**src/rtl/serial_add_arb.sv**
```systemverilog
// Two-requester adder that time-shares one bit-serial full-adder slice.
// A round-robin arbiter grants one operation at a time. The operation runs
// LSB-first for WIDTH cycles, and the result is held until the consumer takes it.
module serial_add_arb #(
  parameter int unsigned WIDTH = 8
) (
  input  logic             clk,
  input  logic             rst_n,
  input  logic             req0_valid,
  output logic             req0_ready,
  input  logic [WIDTH-1:0] req0_a,
  input  logic [WIDTH-1:0] req0_b,
  input  logic             req0_cin,
  input  logic             req1_valid,
  output logic             req1_ready,
  input  logic [WIDTH-1:0] req1_a,
  input  logic [WIDTH-1:0] req1_b,
  input  logic             req1_cin,
  output logic             res_valid,
  input  logic             res_ready,
  output logic [WIDTH-1:0] res_sum,
  output logic             res_cout,
  output logic             res_id,
  output logic             busy
);

  localparam int unsigned IW = (WIDTH > 1) ? $clog2(WIDTH) : 1;
  localparam logic [IW-1:0] LAST_IDX = IW'(WIDTH - 1);

  typedef enum logic [1:0] {
    IDLE = 2'd0,
    RUN  = 2'd1,
    DONE = 2'd2
  } state_e;

  state_e           state_q;
  logic [WIDTH-1:0] a_q;
  logic [WIDTH-1:0] b_q;
  logic [WIDTH-1:0] acc_q;
  logic [IW-1:0]    idx_q;
  logic             carry_q;
  logic             last_grant_q;
  logic             res_valid_q;
  logic [WIDTH-1:0] res_sum_q;
  logic             res_cout_q;
  logic             res_id_q;

  logic             grant_vld;
  logic             grant_id;
  logic             bit_a;
  logic             bit_b;
  logic             sum_bit;
  logic             carry_nxt;
  logic [WIDTH-1:0] acc_nxt;

  // Round-robin grant. A tie goes to the requester that did not win last.
  always_comb begin
    grant_vld = 1'b0;
    grant_id  = 1'b0;
    if (rst_n && (state_q == IDLE) && (req0_valid || req1_valid)) begin
      grant_vld = 1'b1;
      if (req0_valid && req1_valid) begin
        grant_id = ~last_grant_q;
      end else begin
        grant_id = req1_valid;
      end
    end
    req0_ready = grant_vld & ~grant_id;
    req1_ready = grant_vld &  grant_id;
  end

  // Shared full-adder slice acting on the current bit index.
  always_comb begin
    bit_a            = a_q[idx_q];
    bit_b            = b_q[idx_q];
    sum_bit          = bit_a ^ bit_b ^ carry_q;
    carry_nxt        = ((bit_a ^ bit_b) & carry_q) | (bit_a & bit_b);
    acc_nxt          = acc_q;
    acc_nxt[idx_q]   = sum_bit;
  end

  // Control FSM, operand capture, serial accumulation and the result registers.
  always_ff @(posedge clk or negedge rst_n) begin
    if (!rst_n) begin
      state_q      <= IDLE;
      a_q          <= '0;
      b_q          <= '0;
      acc_q        <= '0;
      idx_q        <= '0;
      carry_q      <= 1'b0;
      last_grant_q <= 1'b1;
      res_valid_q  <= 1'b0;
      res_sum_q    <= '0;
      res_cout_q   <= 1'b0;
      res_id_q     <= 1'b0;
    end else begin
      case (state_q)
        IDLE: begin
          if (grant_vld) begin
            a_q          <= grant_id ? req1_a   : req0_a;
            b_q          <= grant_id ? req1_b   : req0_b;
            carry_q      <= grant_id ? req1_cin : req0_cin;
            idx_q        <= '0;
            last_grant_q <= grant_id;
            state_q      <= RUN;
          end
        end
        RUN: begin
          acc_q   <= acc_nxt;
          carry_q <= carry_nxt;
          if (idx_q == LAST_IDX) begin
            res_sum_q   <= acc_nxt;
            res_cout_q  <= carry_nxt;
            res_id_q    <= last_grant_q;
            res_valid_q <= 1'b1;
            state_q     <= DONE;
          end else begin
            idx_q <= idx_q + IW'(1);
          end
        end
        DONE: begin
          if (res_ready) begin
            res_valid_q <= 1'b0;
            state_q     <= IDLE;
          end
        end
        default: begin
          state_q <= IDLE;
        end
      endcase
    end
  end

  assign res_valid = res_valid_q;
  assign res_sum   = res_sum_q;
  assign res_cout  = res_cout_q;
  assign res_id    = res_id_q;
  assign busy      = (state_q != IDLE);

endmodule
```
**config.mk**
```make
export PLATFORM = asap7
export DESIGN_NAME = serial_add_arb
export DESIGN_NICKNAME = d
export VERILOG_FILES = /design/src/rtl/serial_add_arb.sv
export SDC_FILE = /design/constraint.sdc
export NUM_CORES = 1
export LEC_CHECK = 0
export BUFFER_PORTS_ARGS = -buffer_cell BUFx4_ASAP7_75t_R
export CAP_MARGIN = 20
export CORE_AREA = 1 1 8 9.9
export CORNER = BC
export DETAILED_ROUTE_END_ITERATION = 7
export DIE_AREA = 0 0 9 10.9
export PLACE_DENSITY = 0.81
export SLEW_MARGIN = 20
export SYNTH_ARGS = -nofsm -noshare
export SYNTH_HDL_FRONTEND = slang
export SYNTH_SLANG_ARGS = --single-unit
```
**constraint.sdc**
```tcl
# times in ps, capacitances in fF
create_clock -name clk -period 396 [get_ports clk]
set_input_delay 39.6 -clock clk [delete_from_list [all_inputs] [get_ports clk]]
set_output_delay 39.6 -clock clk [all_outputs]
set_load 1 [all_outputs]
```
==> results of run 1 <==
==> per-layer routing <==
metal / routed length (um) / global-route usage [%]
M7: 0 / 0
M6: 0 / 0
M5: 19 / 2.50
M4: 65 / 4.02
M3: 274 / 14.3
M2: 190 / 15.3
==> area by class of cell <==
type                            instances  area (sq um)
Fill cell                             315          20.1
Sequential cell                        41          15.5
Multi-Input combinational cell        111          13.0
Timing Repair Buffer                   54          5.48
Tap cell                               64          1.87
Tie cell                               41          1.79
Inverter                               38          1.76
Clock buffer                            7         0.612
==> power by group through the flow <==
| stage | registers [W] | clock network [W] | logic [W] |
|---|---|---|---|
| global placement | 0.000343 | 0 | 0.000439 |
| global route | 0.000343 | 0.0000830 | 0.000464 |
| floorplan | 0.000312 | 0 | 0.000393 |
| CTS | 0.000338 | 0.0000792 | 0.000444 |
| finish | 0.000338 | 0.0000785 | 0.000442 |
| detailed placement | 0.000344 | 0 | 0.000443 |
==> stage by stage <==
| step | hold slack, ps | setup slack (ps) | utilization, % |
|---|---|---|---|
| 3_3_place_gp | 37.9 | 125 | 65.5 |
| 4_1_cts | 11.9 | 117 | 66.5 |
| 6_report | 9.20 | 116 | 66.5 |
| 2_1_floorplan | 13.8 | 111 | - |
| 3_5_place_dp | 38.2 | 121 | 65.5 |
| 5_1_grt | 8.07 | 106 | 66.5 |
==> placed cells by master (no fill, tap or decap), types with 5 or more instances in the layout <==
cell	instances
BUFx4	52
DFFASRHQNx1	41
TIEHIx1	41
INVx1	33
NAND2x1	17
AO222x2	16
OA21x2	12
AOI21x1	8
OR3x1	7
OAI21x1	6
AO21x1	6
BUFx2	6
OA211x2	5
AND2x2	5
==> cell families (layout without fill, tap and decap cells) <==
logic type               count (synthesis)  in the layout  share of synthesized area, %
AO/OA/AOI/OAI                           59             59                          23.6
adder cells (fa/ha/maj)                  1              1                         0.640
buffers and inverters                   51             99                          10.4
flip-flops                              41             41                          48.7
other                                    1             41                         0.137
AND/OR/NAND/NOR                         51             51                          16.5
==> path summary, 6_finish.rpt <==
| kind | start | end | slack (ps) |
|---|---|---|---|
| max reg2reg | idx_q[0] | acc_q[4] | 116 |
| max | idx_q[0] | acc_q[4] | 116 |
| min in group clk | res_ready | state_q[1] | 18 |
| min reg2reg | res_sum[5] | res_sum[5] | 38 |
| max in group asynchronous | rst_n | last_grant_q | 341 |
| min | rst_n | res_id | 9 |
==> worst max-delay path, delay by kind of cell (launching register included) <==
family	cells	cell delay, ps
AO/OA/AOI/OAI	2	50
adder cells (fa/ha/maj)	1	36
buffers and inverters	2	44
flip-flops	1	86
AND/OR/NAND/NOR	3	49
==> sequential cells by signal, summed over array words and instances, names as in the netlist, 2 cells and up <==
register	cells
acc_q	7
state_q	2
a_q	8
idx_q	3
res_sum	8
b_q	8
==> results by group, run 1 <==
Run status
  – Status: complete, no violations

Synthesis
  – Synthesized area per cell: 0.156 sq um
  – Post-synth top area share: 48.7%
  – Post-synth top cells: DFFASRHQNx1, INVx1, NAND2x1
  – Main synth FF type: DFFASRHQNx1
  – Synth top area cells: DFFASRHQNx1, AO222x2, NAND2x1
  – Seq/Total Area, Yosys: 48.7%
  – Most frequent cell after synthesis: DFFASRHQNx1
  – Syn Inst Count: 204
  – Yosys cell types: 34
  – Ys Warns: 1
  – Post-synth ARST share: 100%
  – Post-Syn Area: 31.9 sq um
  – #FFs+latches synth: 41
  – Largest area contributor in the netlist: DFFASRHQNx1

Clock tree
  – Inserted Clock Buffers: 5
  – Clock net sink count: 41
  – Post-CTS setup repair buffer count: 0
  – TritonCTS clock tree: done
  – Worst-skew pair later-pin latency: 39 ps
  – Hold Buf Count CTS: 0
  – Clk buf depth: 2
  – H-tree lvl count: 2
  – Root Driver: BUFx2
  – Clock transition at path regs: 25 ps
  – Cts repair resizes: 0

Routing
  – DRT iter0 DRCs: 40
  – Routed wire length: 550 um
  – Vias: 2209
  – ANT nets after route: 0
  – Routed len/inst: 1.54 um
  – Avg Vias per Cell: 6.21
  – Post-route DRC: 0
  – 1st-pass router iterations: 3

Final layout
  – Final cell count without fillers: 356
  – Layout area overhead: 25.5%
  – Nets: 332
  – # diodes: 0
  – Share of cells above drive strength 1: 38.4%
  – Fin area: 40.1 sq um

Placed design
  – I/O Buffers: 52
  – Routability-driven placement congestion ratio: 0.522
  – Final HPWL DP: 423 um
  – DP Area: 39.4 sq um
  – Post-Place Cells: 349

Global routing
  – First-pass GRT wire length: 921 um
  – All-Layer GR Usage: 7.31%
  – Pin count of the biggest net entering global routing: 45
  – Vias in the first global route: 2113
  – Grt ovf: 0

STA
  – Slew Limit Fails: 0
  – RSZ-0062 raised after global routing: no
  – Final worst path period share: 70.7%
  – Clock Skew: 2.96 ps
  – Final setup TNS: 0 ps
  – Setup violations, final: 0
  – Crit path time final: 280 ps
  – Worst relative slew slack: 66.0%
  – Worst Tran Pin Value: 109 ps
  – Final count of hold timing violations: 0
  – Peak Freq: 3.57 GHz

Worst setup path
  – CP required: 422 ps
  – CP Capture Type: flop
  – Highest-delay cell along the critical path: DFFASRHQNx1
  – CP arrival: 306 ps
  – Crit Path Max Fanout: 18
  – Worst r2r path cells: 8
  – CP cell instances: INVx1, OA211x2, OR3x1, OA21x2, FAx1, BUFx3, AND5x1, NOR2x1
  – Critical Path Source Type: flop
  – Crit path largest cell delay: 86 ps
  – Crit path kind: flop to flop

Die
  – Ports: 53
  – Row cnt: 32
  – Die height: 10.9 um
  – Die Wd: 9 um
  – CORE AREA: 60.2 sq um
  – Die ar.: 98.1 sq um
  – Initial Util: 53.0%

Power and ir drop
  – Comb pwr share: 51.5%
  – Power share of the clock group: 9.1%
  – Total power: 0.000859 W
  – Largest vdd supply drop: 5.22 mV
  – Reg power frac: 39.4%
  – Pwr/cell area: 21400 mW/mm^2
  – Leak: 18.4 nW
  – Cell-internal power: 0.000535 W
  – Sw Ratio: 37.7%
  – NetSw: 0.000324 W

Hold path
  – Worst min path class: primary input to asynchronous set/reset pin

Run
  – Total of max-cap violations: 0
(Power assumes the default switching activity.)
==> inputs of run 2 (changes only) <==
- ABC_AREA: unset -> 1
- CORE_AREA: 1 1 8 9.9 -> 1 1 8.2 10.2
- DIE_AREA: 0 0 9 10.9 -> 0 0 9.2 11.2
- PLACE_DENSITY: 0.81 -> 0.82
- clock period: 396 -> 290 ps (I/O delays scaled with it)
==> results by group, run 2 <==
Run status
  – Status: complete, no violations

Synthesis
  – Yosys cell types: 27
  – Post-Syn Area: 35.3 sq um
  – Post-synth top area share: 44.1%
  – Largest area contributor in the netlist: DFFASRHQNx1
  – Synthesized area per cell: 0.134 sq um
  – Seq/Total Area, Yosys: 44.1%
  – Post-synth ARST share: 100%
  – Main synth FF type: DFFASRHQNx1
  – Most frequent cell after synthesis: INVx1
  – #FFs+latches synth: 41
  – Ys Warns: 1
  – Synth top area cells: DFFASRHQNx1, AOI21x1, OAI21x1
  – Syn Inst Count: 263
  – Post-synth top cells: INVx1, DFFASRHQNx1, NOR2x1

Final layout
  – Most common cell after layout, fill and taps aside: BUFx4
  – # diodes: 0
  – Nets: 401
  – Number of fill cells in the layout: 369
  – Share of cells above drive strength 1: 29.0%
  – Final cell count without fillers: 428
  – Layout area overhead: 26.7%
  – Most frequent cells in the layout: BUFx4, INVx1, DFFASRHQNx1, TIEHIx1, NOR2x1

Worst setup path
  – R2r startpoint: idx_q[0]
  – CP Capture Type: flop
  – Worst r2r path cells: 11
  – Highest-delay cell along the critical path: DFFASRHQNx1
  – Crit path kind: flop to flop
  – CP arrival: 305 ps
  – CP required: 316 ps
  – Crit Path Max Fanout: 7
  – CP cell instances: INVx2, NOR2x1, AO22x1, OAI21x1, NAND2x1, FAx1, BUFx3, INVx2, NOR2x1, AO21x1, AOI21x1
  – Crit path largest cell delay: 61 ps
  – Flop-to-flop setup slack: 10 ps
  – Critical Path Source Type: flop
  – Reg-to-reg critical path endpoint: res_sum[0]

Clock tree
  – Inserted Clock Buffers: 5
  – H-tree lvl count: 2
  – Clk buf depth: 2
  – Worst-skew pair later-pin latency: 39 ps
  – Root Driver: BUFx2
  – Clock net sink count: 41
  – Clock transition at path regs: 27 ps
  – TritonCTS clock tree: done

Hold path
  – Hold path depth: 3
  – Worst Hold Launch: req0_b[7]
  – Worst min path class: primary input to flop
  – Hold endpoint: b_q[7]

Routing
  – Routed wl M3: 322 um
  – Avg Vias per Cell: 5.67
  – Vias: 2425
  – Detail Route M4 WL: 43 um
  – 1st-pass router iterations: 2
  – Routed len/inst: 1.41 um
  – Post-route DRC: 0
  – ANT nets after route: 0
  – M2 WL: 202 um
  – DRT iter0 DRCs: 36
  – Routed wire length: 604 um

Global routing
  – Vias in the first global route: 2532
  – All-Layer GR Usage: 7.92%
  – Pin count of the biggest net entering global routing: 43
  – Grt ovf: 0
  – First-pass GRT wire length: 1.08 mm

STA
  – Final count of hold timing violations: 0
  – Setup violations, final: 0
  – Worst relative slew slack: 70.4%
  – Crit path time final: 280 ps
  – Peak Freq: 3.58 GHz
  – Clock Skew: 3.84 ps
  – Final worst path period share: 96.4%
  – Slew Limit Fails: 0
  – Worst Tran Pin Value: 94.7 ps

Placed design
  – Post-Place Cells: 418
  – Routability-driven placement congestion ratio: 0.530
  – Final HPWL DP: 483 um
  – I/O Buffers: 52

Die
  – Die height: 11.2 um
  – CORE AREA: 63.5 sq um
  – Die ar.: 103 sq um
  – Row cnt: 33
  – Initial Util: 55.5%
  – Die Wd: 9.20 um
  – Ports: 53

Run
  – Total of max-cap violations: 0

Power and ir drop
  – Total power: 0.00132 W
  – Pwr/cell area: 29500 mW/mm^2
  – Leak: 21.9 nW
  – Largest vdd supply drop: 8.26 mV
## run 2: cell type report
type | instances | area, sq um | share of cell area, %
well taps | 66 | 1.92 | 4.31
flip-flops and latches | 41 | 15.5 | 34.8
multi-input cells | 160 | 16.3 | 36.4
tie cells | 41 | 1.79 | 4.01
clock buffers | 7 | 0.612 | 1.37
clock inverters | 1 | 0.0729 | 0.163
repair buffers | 58 | 5.82 | 13.0
inverters | 54 | 2.65 | 5.94
## run 2: per-layer routing
metal,track usage [%],share of wire (%),up-vias
M1,-,-,980
M2,15.1,33,1305
M3,17.2,53,106
M4,2.66,7.1,34
M5,3.70,5.8,0
M6,0,0,0
M7,0,0,-
## run 2: stage by stage
step	setup WS, ps	TNS (ps)	util (%)	instance area (sq um)	hold slack, ps
after floorplan	25.8	0	-	37.0	3.21
after CTS	5.46	0	70.2	44.6	3.90
final	10.5	0	70.3	44.7	4.85
after detailed placement	3.05	0	69.0	43.8	38.2
after global placement	11.7	0	69.0	43.8	38.3
after global routing	-0.846	-1.01	70.3	44.7	2.07
## run 2: cells by family (layout without fill, tap and decap cells)
family / after synthesis / count (layout) / synth area share, %
compound gates: 79 / 79 / 24.2
fa+ha+maj: 1 / 1 / 0.579
buf+inv: 61 / 120 / 9.68
flops: 41 / 41 / 44.1
other cells: 1 / 41 / 0.124
simple gates: 80 / 80 / 21.4
## run 2: worst max path at each step
stage / from / endpoint / slack [ps]
final: idx_q[0] / res_sum[0] / 10
after global routing: idx_q[0] / res_sum[0] / -0.8
after CTS: idx_q[0] / res_sum[0] / 5
after detailed placement: idx_q[0] / res_sum[0] / 3
after global placement: idx_q[0] / res_sum[1] / 12
after floorplan: idx_q[1] / acc_q[0] / 26
## run 2: critical path: cells and delay by family, from the launching register on
| family | cells | cell delay [ps] |
|---|---|---|
| flip-flops | 1 | 61 |
| AND/OR/NAND/NOR | 3 | 45 |
| buffers and inverters | 3 | 50 |
| adder cells (fa/ha/maj) | 1 | 36 |
| AO/OA/AOI/OAI | 4 | 72 |
## run 2: where the power goes
group / switching (W) / internal [W]
combinational: 0.000434 / 0.000346
sequential: 0.0000647 / 0.000359
clock: 0.0000682 / 0.0000451
## run 2: timing repair
action | CTS | global route
gates resized for setup | 1 | 0
setup buffers | 0 | 1
pin swaps | 0 | 1
hold buffers | 1 | 0
hold endpoints to repair | 1 | 0
gates cloned | 0 | 0
endpoints found under the setup margin | 12 | 12
==> inputs of run 3 (changes only) <==
- REMOVE_ABC_BUFFERS: unset -> 1
==> results by group, run 3 (synthesized netlist as in run 2, its figures left out) <==
Run status
  – Status: complete, no violations

Power and ir drop
  – Sw Ratio: 43.4%
  – NetSw: 0.000560 W
  – Cell-internal power: 0.000732 W
  – Comb pwr share: 59.1%
  – Power share of the clock group: 8.3%
  – Largest vdd supply drop: 5.83 mV
  – Reg power frac: 32.5%
  – Pwr/cell area: 29000 mW/mm^2
  – Leak: 21.8 nW

Hold path
  – Hold path depth: 3
  – Hold endpoint: a_q[4]
  – Worst Hold Launch: req0_a[4]
  – Worst min path class: primary input to flop

Placed design
  – DP Area: 43.8 sq um
  – I/O Buffers: 52
  – Routability-driven placement congestion ratio: 0.535
  – Final HPWL DP: 497 um

STA
  – RSZ-0062 raised after global routing: no
  – Worst Tran Pin Value: 94.5 ps
  – Final setup TNS: 0 ps
  – Slew Limit Fails: 0
  – Setup violations, final: 0
  – Hold WS: 5.04 ps
  – Worst relative slew slack: 70.5%
  – Final count of hold timing violations: 0
  – Final worst path period share: 94.4%
  – Peak Freq: 3.65 GHz
  – Crit path time final: 274 ps
  – Clock Skew: 3.49 ps

Routing
  – M2 WL: 210 um
  – Detail Route M4 WL: 49 um
  – Routed wl M3: 323 um
  – Routed len/inst: 1.45 um
  – 1st-pass router iterations: 2
  – ANT nets after route: 0
  – DRT iter0 DRCs: 28
  – Post-route DRC: 0
  – Routed wire length: 616 um
  – Vias: 2410
  – Avg Vias per Cell: 5.66

Clock tree
  – Inserted Clock Buffers: 5
  – TritonCTS clock tree: done
  – Worst-skew pair later-pin latency: 39 ps
  – Clock transition at path regs: 25 ps
  – H-tree lvl count: 2
  – Post-CTS setup repair buffer count: 0
  – Root Driver: BUFx2
  – Clk buf depth: 2
  – Clock net sink count: 41

Die
  – Initial Util: 55.5%
  – Die Wd: 9.20 um
  – Row cnt: 33
  – Die height: 11.2 um
  – CORE AREA: 63.5 sq um
  – Die ar.: 103 sq um
  – Ports: 53

Final layout
  – Register Area: 15.5 sq um
  – Most frequent cells in the layout: BUFx4, INVx1, DFFASRHQNx1, TIEHIx1, NOR2x1
  – Number of fill cells in the layout: 349
  – Fin area: 44.5 sq um
  – Multi-input gate area: 16.3 sq um
  – Most common cell after layout, fill and taps aside: BUFx4
  – Share of cells above drive strength 1: 28.6%
  – Nets: 400
  – # diodes: 0
  – Layout area overhead: 26.3%

Worst setup path
  – Reg-to-reg critical path endpoint: acc_q[5]
  – Worst r2r path cells: 9
  – CP arrival: 300 ps
  – CP Capture Type: flop
  – Crit Path Max Fanout: 7
  – CP required: 316 ps
  – R2r startpoint: idx_q[1]
  – Crit path kind: flop to flop
  – Critical Path Source Type: flop
  – Flop-to-flop setup slack: 16 ps

Global routing
  – Pin count of the biggest net entering global routing: 43
  – All-Layer GR Usage: 7.92%
  – Vias in the first global route: 2457
  – Grt ovf: 0
  – First-pass GRT wire length: 1.06 mm

Run
  – Total of max-cap violations: 0
## run 3: cell types whose count changed in the layout (fill, tap and decap cells not counted)
cell and change:
BUFx3 -1, INVx3 -1
## run 3: how the worst max path moves through the flow
stage / start / end / slack, ps / depth (start not counted)
2_1_floorplan: idx_q[0] / res_sum[0] / 10 / 10
3_3_place_gp: idx_q[1] / res_sum[5] / 18 / 9
3_5_place_dp: idx_q[1] / acc_q[5] / 13 / 9
4_1_cts: idx_q[1] / acc_q[5] / 8 / 9
5_1_grt: idx_q[1] / acc_q[5] / 6 / 9
6_report: idx_q[1] / acc_q[5] / 16 / 9
## run 3: critical path: stages, from the launching register on
cell and delay (ps):
DFFASRHQNx1 62, NOR2x1 30, AO22x1 29, OAI21x1 11, NAND2x1 10, FAx1 45
INVx2 26, NOR2x1 13, AO21x1 21, AOI21x1 10
## run 3: through the flow
step                power (W)  cells  utilization, %  setup WS [ps]
floorplan             0.00104    296               -           9.70
global placement      0.00118    418            69.0           18.4
detailed placement    0.00119    418            69.0           12.5
CTS                   0.00129    426            70.1           8.45
global route          0.00134    426            70.1           5.91
finish                0.00129    426            70.1           16.2
## run 3: power groups by stage
stage	Clock, W	Combinational, W	Sequential [W]
after floorplan	0	0.000606	0.000432
after global placement	0	0.000755	0.000427
after detailed placement	0	0.000763	0.000428
after CTS	0.000108	0.000764	0.000421
after global routing	0.000115	0.000802	0.000426
final	0.000108	0.000763	0.000420
## run 3: final cells by class
type | count | area share [%]
multi-input cells | 160 | 36.5
inverters | 54 | 5.96
clock buffers | 7 | 1.38
flip-flops and latches | 41 | 34.9
tie cells | 41 | 4.03
repair buffers | 57 | 12.9
well taps | 66 | 4.32
## run 3: per-layer routing
layer	GRT usage (%)	up-vias	share of wire, %
M3	16.8	116	52
M7	0	-	0
M5	3.45	0	5.4
M2	15.4	1287	34
M4	2.97	30	8.0
M1	-	977	-
M6	0	0	0
## run 3: what timing repair did
item,4_1_cts,5_1_grt
setup endpoints to repair,0,12
resized for setup,0,1
hold buffers,1,0
endpoints found under the hold margin,1,0
